[src/rtl/dmem_arbiter_pkg.sv]
// Shared definitions for the data-memory arbiter: FSM encoding and default parameters.
package dmem_arbiter_pkg;

  localparam int DW_DEF          = 32;
  localparam int AW_DEF          = 32;
  localparam int DEPTH_WORDS_DEF = 64;
  localparam int MAX_BURST_DEF   = 8;

  typedef enum logic [1:0] {
    IDLE   = 2'd0,
    ACCESS = 2'd1,
    RESP   = 2'd2
  } state_t;

endpackage

[src/rtl/dmem_arbiter.sv]
// Two-port arbiter in front of the shared single-port data memory.
// Port 0 is the pipeline MEM stage, port 1 the loader/debug port. Each
// transaction takes IDLE (grant) -> ACCESS (strobe) -> RESP (ack).
module dmem_arbiter
  import dmem_arbiter_pkg::*;
#(
  parameter int DW          = DW_DEF,
  parameter int AW          = AW_DEF,
  parameter int DEPTH_WORDS = DEPTH_WORDS_DEF,
  parameter int MAX_BURST   = MAX_BURST_DEF
) (
  input  logic          clk,
  input  logic          rst_n,
  input  logic          req0,
  input  logic          we0,
  input  logic [AW-1:0] addr0,
  input  logic [DW-1:0] wdata0,
  input  logic          req1,
  input  logic          we1,
  input  logic [AW-1:0] addr1,
  input  logic [DW-1:0] wdata1,
  input  logic          lock1,
  output logic [1:0]    ack,
  output logic          err,
  output logic [DW-1:0] rdata,
  output logic          mem_re,
  output logic          mem_we,
  output logic [AW-1:0] mem_addr,
  output logic [DW-1:0] mem_wdata,
  input  logic [DW-1:0] mem_rdata
);

  localparam int CW = $clog2(MAX_BURST + 1);

  state_t        state_q, state_d;
  logic [CW-1:0] burst_q, burst_d;
  logic          last_q;   // port granted most recently (1 = port 1)
  logic          win_q;    // port owning the in-flight transaction
  logic          bad_q;    // in-flight transaction is misaligned or out of range

  logic          any_req;
  logic          win1;
  logic          burst_full, burst_on;
  logic          sel_we, sel_bad;
  logic [AW-1:0] sel_addr;
  logic [DW-1:0] sel_wdata;

  // Word-aligned and inside the memory, otherwise the access is refused.
  function automatic logic addr_invalid(input logic [AW-1:0] a);
    return (a[1:0] != 2'b00) || ((a >> 2) >= AW'(DEPTH_WORDS));
  endfunction

  assign any_req = req0 | req1;

  // Arbitration: burst lock first, then round-robin on ties.
  always_comb begin
    // NOTE: every combinational output gets a default first so no path leaves it unassigned (no latch).
    win1       = 1'b0;
    burst_d    = '0;
    burst_full = (burst_q == CW'(MAX_BURST));
    burst_on   = (burst_q != '0) && !burst_full;
    if (req0 && req1) begin
      if (burst_full)    win1 = 1'b0;
      else if (burst_on) win1 = 1'b1;
      else               win1 = !last_q;
    end else begin
      win1 = req1;
    end
    // A lone locked port 1 at the cap keeps winning; the count saturates.
    if (win1 && lock1) burst_d = burst_full ? burst_q : burst_q + CW'(1);
  end

  // Mux the winning port's request fields.
  always_comb begin
    sel_we    = win1 ? we1    : we0;
    sel_addr  = win1 ? addr1  : addr0;
    sel_wdata = win1 ? wdata1 : wdata0;
    sel_bad   = addr_invalid(sel_addr);
  end

  // Next-state logic: fixed three-cycle transaction.
  always_comb begin
    state_d = state_q;
    unique case (state_q)
      IDLE:    if (any_req) state_d = ACCESS;
      ACCESS:  state_d = RESP;
      RESP:    state_d = IDLE;
      default: state_d = IDLE;
    endcase
  end

  // State register.
  always_ff @(posedge clk or negedge rst_n) begin
    // NOTE: sequential state uses non-blocking assignments so all flops update from pre-edge values.
    if (!rst_n) state_q <= IDLE;
    else        state_q <= state_d;
  end

  // Grant capture, memory strobes, read-data capture and response pulse.
  always_ff @(posedge clk or negedge rst_n) begin
    if (!rst_n) begin
      burst_q   <= '0;
      last_q    <= 1'b1;
      win_q     <= 1'b0;
      bad_q     <= 1'b0;
      mem_re    <= 1'b0;
      mem_we    <= 1'b0;
      mem_addr  <= '0;
      mem_wdata <= '0;
      ack       <= 2'b00;
      err       <= 1'b0;
      rdata     <= '0;
    end else begin
      unique case (state_q)
        IDLE: begin
          if (any_req) begin
            win_q     <= win1;
            last_q    <= win1;
            burst_q   <= burst_d;
            bad_q     <= sel_bad;
            mem_addr  <= sel_addr;
            mem_wdata <= sel_wdata;
            mem_re    <= !sel_we && !sel_bad;
            mem_we    <= sel_we && !sel_bad;
          end
        end
        ACCESS: begin
          mem_re <= 1'b0;
          mem_we <= 1'b0;
          rdata  <= mem_re ? mem_rdata : '0;
          ack    <= win_q ? 2'b10 : 2'b01;
          err    <= bad_q;
        end
        RESP: begin
          ack <= 2'b00;
          err <= 1'b0;
        end
        default: begin
          ack <= 2'b00;
          err <= 1'b0;
        end
      endcase
    end
  end

endmodule

[config.mk]
export PLATFORM = asap7
export DESIGN_NAME = dmem_arbiter
export DESIGN_NICKNAME = d
export VERILOG_FILES = /design/src/rtl/dmem_arbiter_pkg.sv /design/src/rtl/dmem_arbiter.sv
export SDC_FILE = /design/constraint.sdc
export NUM_CORES = 1
export LEC_CHECK = 0
export ABC_AREA = 1
export BUFFER_PORTS_ARGS = -buffer_cell BUFx2_ASAP7_75t_R
export CAP_MARGIN = 10
export CORE_MARGIN = 1.2
export CORE_UTILIZATION = 50
export CORNER = BC
export DETAILED_ROUTE_END_ITERATION = 7
export PLACE_DENSITY = 0.82
export SYNTH_ARGS = -nofsm -noshare
export SYNTH_HDL_FRONTEND = slang
export SYNTH_SLANG_ARGS = --single-unit
export TNS_END_PERCENT = 30
[constraint.sdc]
# times in ps, capacitances in fF
create_clock -name clk -period 324 [get_ports clk]
set_input_delay 0 -clock clk [delete_from_list [all_inputs] [get_ports clk]]
set_output_delay 0 -clock clk [all_outputs]
set_load 2 [all_outputs]
* Word-level counts from Yosys, hierarchy flattened
Index checks and enable logic that the tools add are counted.
** Word-level totals
- Bits of input ports :: 167
- Output and inout bits :: 101
- Logic and storage cells :: 54
- Register bits :: 110
** Cells by class
- Magnitude comparators :: 1
- Bitwise operators :: 1
- $add $sub $neg :: 1
- Equal/unequal tests :: 4
- Muxes and demuxes :: 18
- Reductions and logical operators :: 17
** Operators with widths (number)
- $mux 32 :: 3
- $ge 30x7->1 const B :: 1
- $mux 4 :: 2
- $pmux 2 s2 :: 2
- $mux 1 :: 6
- $pmux 1 s2 :: 3
- $logic_and 1x1->1 :: 5
- $add 4x1->4 const B :: 1
- $eq 4x4->1 const B :: 1
- $logic_not 1->1 :: 4
- $mux 2 :: 2
- $ne 2x2->1 const B :: 2
- $reduce_and 2->1 :: 2
- $reduce_bool 2->1 :: 2
- $reduce_bool 4->1 :: 1
- $reduce_and 3->1 :: 1
- $eq 2x1->1 const B :: 1
- $logic_not 2->1 :: 1
- $logic_or 1x1->1 :: 1
- $or 1x1->1 :: 1

* Longest topological paths before layout
Gate-level depths: netlist of run 1.
- Depth after elaboration :: 13
- Mapped depth :: 12
- Gate-level depth less buffers :: 11

* Worst setup path after synthesis of run 1
OpenSTA, ideal clock, no wires.
- Path kind :: register to register
- From :: register burst_q[1]
- To :: register bad_q
- Path slack :: 90.8 ps
- Path buffers :: 1
- Period minus slack after synthesis :: 233.2 ps
- Data arrival time :: 218.3 ps
- Data required time :: 309.1 ps
- Library setup time :: 14.9 ps
- Stages on the path, launching flop included :: 12
- Cell sequence :: DFFASRHQNx1 NAND2x2 NOR2x1 AOI21x1 BUFx6f NAND2x1 NAND2x1 NOR2x1 NAND2x1 NOR3x1 AO21x1 NAND2x1
** Between the ends
- Word-level cells in the longest chain between the ends :: 9
- Elaborated cells between the ends (all ways) :: 11
- Classes of those cells :: 1 x order compare; 1 x eq/ne; 4 x mux; 5 x reduce/logical
** RTL lines
- start: declaration :: line dmem_arbiter.sv:36 : logic [CW-1:0] burst_q, burst_d;
- start signal: assignment :: line dmem_arbiter.sv:119 : burst_q <= burst_d;
- $eq 4x4->1 :: line dmem_arbiter.sv:60 : burst_full = (burst_q == CW'(MAX_BURST));
- $logic_not 1->1 :: line dmem_arbiter.sv:61 : burst_on = (burst_q != '0) && !burst_full;
- $logic_and 1x1->1 :: line dmem_arbiter.sv:61
- $mux 1 :: line dmem_arbiter.sv:64 : else if (burst_on) win1 = 1'b1;
- $mux 1 (*) :: line dmem_arbiter.sv:63 : if (burst_full) win1 = 1'b0;
- $mux 1 (*) :: line dmem_arbiter.sv:62 : if (req0 && req1) begin
- $mux 32 (*) :: line dmem_arbiter.sv:76 : sel_addr = win1 ? addr1 : addr0;
- $ge 30x7->1 or $reduce_bool 2->1 (tied branches) :: line dmem_arbiter.sv:50 : return (a[1:0] != 2'b00) || ((a >> 2) >= AW'(DEPTH_WORDS));
- $logic_or 1x1->1 (*) :: line dmem_arbiter.sv:50
- end signal: assignment :: line dmem_arbiter.sv:120 : bad_q <= sel_bad;
- end: declaration :: line dmem_arbiter.sv:39 : logic bad_q;
Every way passes the cells marked *; elsewhere a longest branch is shown, timed or not.
A chain may end at the register's enable or synchronous reset.

* Final worst setup path of run 1
- From :: register burst_q[1]
- To :: register mem_re
** Between the ends
- Word-level cells in the longest chain between the ends :: 13
- Elaborated cells between the ends (all ways) :: 17
- Classes of those cells :: 1 x order compare; 1 x eq/ne; 7 x mux; 8 x reduce/logical
** RTL lines
- $eq 4x4->1 :: line dmem_arbiter.sv:60
- $logic_not 1->1 :: line dmem_arbiter.sv:61
- $logic_and 1x1->1 :: line dmem_arbiter.sv:61
- $mux 1 :: line dmem_arbiter.sv:64
- $mux 1 (*) :: line dmem_arbiter.sv:63
- $mux 1 (*) :: line dmem_arbiter.sv:62
- $mux 32 :: line dmem_arbiter.sv:76
- $ge 30x7->1 or $reduce_bool 2->1 (tied branches) :: line dmem_arbiter.sv:50
- $logic_or 1x1->1 :: line dmem_arbiter.sv:50
- $logic_not 1->1 :: line dmem_arbiter.sv:123 : mem_re <= !sel_we && !sel_bad;
- $logic_and 1x1->1 (*) :: line dmem_arbiter.sv:123
- $mux 1 (*) :: line dmem_arbiter.sv:116 : if (any_req) begin
- $pmux 1 s2 (*) :: line dmem_arbiter.sv:114 : unique case (state_q)
- end signal: assignment :: line dmem_arbiter.sv:123
- end: declaration :: line dmem_arbiter.sv:26 : output logic mem_re,
Every way passes the cells marked *; elsewhere a longest branch is shown, timed or not. The select of a mux whose other input is x is not followed.

==> results of run 1 <==
## what timing repair did
action / 4_1_cts / 5_1_grt
gates resized for setup: 0 / 0
hold buffers: 225 / 165
endpoints found under the hold margin: 149 / 86
## power groups by stage
stage	sequential [mW]	clock, mW	combinational (mW)
final	0.778	0.283	1.64
after global routing	0.787	0.296	1.70
after CTS	0.775	0.282	1.45
after detailed placement	0.789	0	1.24
after global placement	0.785	0	1.24
after floorplan	0.779	0	0.949
## critical path: cells and delay by family (launching register included)
family                 cells  cell delay [ps]
buffers and inverters      2               50
AND/OR/NAND/NOR            7              113
AO/OA/AOI/OAI              3               37
flip-flops                 1               61
## sequential cells by signal (all words and copies together) (netlist names), 2 cells and up
signal	flops
mem_wdata	32
ack	2
state_q	2
burst_q	4
rdata	32
mem_addr	32
## routing by layer
| layer | global-route usage | vias to the layer above | wire length (um) |
|---|---|---|---|
| M7 | 0 | - | 0 |
| M4 | 0.04400 | 187 | 350 |
| M1 | - | 3413 | - |
| M3 | 0.2648 | 836 | 1499 |
| M2 | 0.2546 | 4701 | 815 |
| M5 | 0.04951 | 0 | 175 |
| M6 | 0 | 0 | 0 |
## cell usage in the layout (no fill, tap or decap), types with 3 or more instances in the layout
master	instances
BUFx3	6
TIEHIx1	110
DFFASRHQNx1	110
OAI21x1	16
BUFx4	9
INVx1	136
BUFx6f	4
OA21x2	78
BUFx2	657
INVx4	3
NAND2x1	69
NOR2x1	47
NAND2x2	3
AO21x1	104
AO22x1	3
AND3x1	35
NAND3x1	3
## cells by family (layout without fill, tap and decap cells)
group,count (synthesis),after routing,synth area share
flip-flops,110,110,0.4926
AO/OA/AOI/OAI,203,203,0.2310
other,1,110,0.0005167
buffers and inverters,172,819,0.1028
AND/OR/NAND/NOR,162,162,0.1731
## final cells by class
cell class	instances	area [sq um]	share of cell area
tie cells	110	4.811	0.03434
repair buffers	667	49.00	0.3498
well taps	94	2.741	0.01957
flip-flops and latches	110	41.70	0.2976
multi-input cells	365	34.20	0.2441
clock buffers	10	1.152	0.008221
clock inverters	6	0.5395	0.003851
inverters	136	5.949	0.04246
## final timing paths
kind | from | to | cells after the start
max | burst_q[1] | mem_re | 12
min | addr0[24] | mem_addr[24] | 7
max reg2reg | burst_q[1] | mem_re | 12
min reg2reg | win_q | ack[0] | 1
max in group asynchronous | rst_n | mem_wdata[29] | 7
min in group asynchronous | rst_n | last_q | 6
## through the flow
stage / util / hold slack [ps] / setup WS (ps) / cells / power, mW
5_1_grt: 0.8519 / 0.6205 / 48.62 / 1498 / 2.786
2_1_floorplan: - / -25.79 / 90.81 / 757 / 1.728
6_report: 0.8519 / 0.6059 / 53.78 / 1498 / 2.701
3_3_place_gp: 0.6687 / 23.89 / 75.68 / 1092 / 2.022
4_1_cts: 0.7787 / -26.82 / 70.37 / 1333 / 2.503
3_5_place_dp: 0.6687 / 24.28 / 72.44 / 1092 / 2.032
==> impl_metrics.ini, run 1 <==
[global_routing]
grt_pass1_vias = 7809
grt-ovfl-total = 0
grt_max_degree = 76
track_usage = 0.1256
grt_pass1_wl_um = 3899

[sta]
period_needed_ps = 270.2
tightest_slew_ps = 183.1
fin_skew_ps = 3.275
rsz0062_at_grt = false
slew_headroom = 0.4279
fmaxAchievable_mhz = 3701
tns_ps = 0
finalSetupViolations = 0
post-route-period-util = 0.8340
hold_violations = 0
drv_slew = 0

[power]
cellLeakagePower_nw = 70.91
combPwrFrac = 0.607
p_int_mw = 1.639
vdd_drop_max_v = 0.006650
switchingPower_mw = 1.062
clock_power_share = 0.105
power_frac_seq = 0.288
power.share.switching = 0.3932
pwr_density_cell_mw_per_mm2 = 19280

[synth]
synth_area_leaders = DFFASRHQNx1 (49%), AO21x1 (11%), OA21x2 (9.4%)
yosysTopAreaCell = DFFASRHQNx1
ys_warn_count = 1
synth_top_area_frac = 0.4926
ys_top_cells_by_count = INVx1 (136), DFFASRHQNx1 (110), AO21x1 (104)
synth_cell_types = 21
syn_area_per_cell_sq_um = 0.1306
synthCells = 648
syn-cell-area_sq_um = 84.65
synth-main-ff-cell = DFFASRHQNx1
ys_ff_latch = 110
yosysSeqAreaShare = 0.4926
async_reset_ff_frac = 1.000
synth_most_common_cell = INVx1

[place]
gp_congestion = 0.5731
numPortBuffers = 267
hpwl_um = 1594
place_area_sq_um = 110.0

[clock_network]
cts-root-buf = BUFx4
path_clk_slew_ps = 26
cts_tree = built
postCtsSetupBuffers = 0
clock-sinks = 110
htree_levels = 3
clock_latency_ps = 50
cts_buffers = 9
cts_buffer_depth = 2

[worst_setup_path]
arrival_ps = 320
setup.worst_path.end_class = flop
r2r_setup_slack_ps = 54
critical_path_class = flop to flop
worst_setup_path_start_kind = flop
slowest_stage = DFFASRHQNx1
cp_slowest_stage_delay_ps = 61
crit_chain = NAND3x1 > OAI21x1 > BUFx3 > NAND2x1 > OAI21x1 > NAND2x1 > NOR2x1 > NAND2x1 > NOR2x1 > NAND3x1 > OAI21x1 > BUFx2
critPathRequiredTime_ps = 373
crit_fanout = 27

[cells_and_area]
antenna_cells = 0
nets = 1566
syn_to_final_growth_pct = 65.50
fillers = 623
final_cell_area_sq_um = 140.1
drive_gt1_frac = 0.5463

[floorplanning]
dieArea_sq_um = 237.5
rows = 47
core_area_sq_um = 164.5
die_h_um = 15.41
die_w_um = 15.41
io-pin-count = 268
start_util = 0.5147

[routing]
drc = 0
vias = 9137
wl_um = 2840
dr.pass1.iters = 4
ant_nets = 0
drt_iter0_markers = 176
viasPerCell = 6.099
routedWlPerCell_um = 1.896

[status]
outcome = finished clean

[job]
cap_violations = 0

[min_path]
min_path_type = primary input to flop
No activity file was read; power rests on OpenSTA's default activity.
==> run 2, diff against run 1 <==
==> constraint.sdc (replaced) <==
# times in ps, capacitances in fF
create_clock -name clk -period 250 [get_ports clk]
set_input_delay 0 -clock clk [delete_from_list [all_inputs] [get_ports clk]]
set_output_delay 0 -clock clk [all_outputs]
set_load 2 [all_outputs]
==> impl_metrics.ini, run 2 (synthesized netlist as in run 1, its figures left out) <==
[clock_network]
post_cts_resized = 0
clock_latency_ps = 51
cts_buffers = 9
htree_levels = 3
cts_buffer_depth = 2
clock-sinks = 110
cts-root-buf = BUFx4
path_clk_slew_ps = 26
cts_tree = built

[sta]
tightest_slew_ps = 102.7
period_needed_ps = 246.0
setup_ws_ps = 4.000
post-route-period-util = 0.9840
fin_skew_ps = 4.541
finalSetupViolations = 0
drv_slew = 0
slew_headroom = 0.6792
fmaxAchievable_mhz = 4065
hold_ws_ps = 1.004
hold_violations = 0

[cells_and_area]
final_common_cell = BUFx2
multi_input_area_sq_um = 34.20
syn_to_final_growth_pct = 65.73
top_regs = mem_addr x32, mem_wdata x32, rdata x32
drive_gt1_frac = 0.5453
fillers = 644
antenna_cells = 0
post-route-util = 0.8530
mostFrequentLayoutCells = BUFx2 (648), INVx1 (136), DFFASRHQNx1 (110), TIEHIx1 (110), AO21x1 (104)
nets = 1563
seq_area_sq_um = 41.70

[global_routing]
grt_pass1_wl_um = 3944
grt_pass1_vias = 7790
grt-ovfl-total = 0
track_usage = 0.1269
grt_max_degree = 58

[routing]
ant_nets = 0
dr.pass1.iters = 4
viasPerCell = 6.092
wl_um = 2785
vias = 9107
drt_iter0_markers = 238
drc = 0
routedWlPerCell_um = 1.863

[power]
cellLeakagePower_nw = 70.98
p_int_mw = 2.145
combPwrFrac = 0.604
power_mw = 3.512
vdd_drop_max_v = 0.008384
switchingPower_mw = 1.366
pwr_density_cell_mw_per_mm2 = 25030
clock_power_share = 0.109
power.share.switching = 0.3891
power_frac_seq = 0.287

[min_path]
min_path_type = primary input to flop

[floorplanning]
die_h_um = 15.41
die_w_um = 15.41
io-pin-count = 268
start_util = 0.5147
core_area_sq_um = 164.5
dieArea_sq_um = 237.5
rows = 47

[worst_setup_path]
crit_fanout = 33
setup.worst_path.end_class = flop
worst_setup_path_start_kind = flop
arrival_ps = 285
critPathRequiredTime_ps = 289
critical_path_class = flop to flop

[job]
cap_violations = 0

[place]
hpwl_um = 1614
gp_congestion = 0.5627
place_ws_ps = 13.19
numPortBuffers = 267

[status]
outcome = finished clean
==> run 2: final cells by class <==
class,count,area share
tie cells,110,0.03430
clock inverters,5,0.004885
well taps,94,0.01954
clock buffers,11,0.009457
repair buffers,664,0.3484
inverters,136,0.04240
multi-input cells,365,0.2438
flip-flops and latches,110,0.2972
==> run 2: final timing paths <==
kind	start	to	slack [ps]	depth (start not counted)
setup / recovery	burst_q[1]	mem_wdata[13]	4	9
max in group asynchronous	rst_n	last_q	202	5
hold reg to reg	win_q	ack[0]	41	1
hold / removal	lock1	burst_q[1]	1	6
min in group asynchronous	rst_n	mem_addr[3]	3	5
setup reg to reg	burst_q[1]	mem_wdata[13]	4	9
==> run 2: per-layer routing <==
layer / wire length [um] / global-route usage / part of all wire / vias to the layer above
M7: 0 / 0 / 0 / -
M6: 0 / 0 / 0 / 0
M5: 180 / 0.05424 / 0.065 / 2
M4: 360 / 0.04790 / 0.13 / 168
M3: 1434 / 0.2622 / 0.51 / 820
M2: 808 / 0.2568 / 0.29 / 4710
M1: - / - / - / 3407
==> run 2: worst max-delay path, cell delays in order (launching register included) <==
cell and delay, ps:
DFFASRHQNx1 61, NAND2x2 15, NOR2x1 13, AOI21x1 16, BUFx3 33, OA21x2 27
OA21x2 16, BUFx2 13, AO21x1 12, BUFx2 14
==> run 2: power groups by stage <==
| stage | logic [mW] | clock network, mW | registers, mW |
|---|---|---|---|
| after floorplan | 1.23 | 0 | 1.01 |
| after global placement | 1.61 | 0 | 1.02 |
| after detailed placement | 1.62 | 0 | 1.02 |
| after CTS | 1.88 | 0.384 | 1.00 |
| after global routing | 2.21 | 0.400 | 1.02 |
| final | 2.12 | 0.384 | 1.01 |
==> run 2: per-stage QoR <==
step | instances | instance area [sq um] | TNS [ps]
after floorplan | 757 | 89.42 | 0
after global placement | 1098 | 110.5 | 0
after detailed placement | 1098 | 110.5 | 0
after CTS | 1338 | 128.8 | 0
after global routing | 1495 | 140.3 | -0.6396
final | 1495 | 140.3 | 0
==> run 2: timing repair <==
action                                  in CTS  in global routing
endpoints found under the hold margin      144                 40
endpoints found under the setup margin       0                  0
hold buffers                               224                157
setup buffers                                0                  0
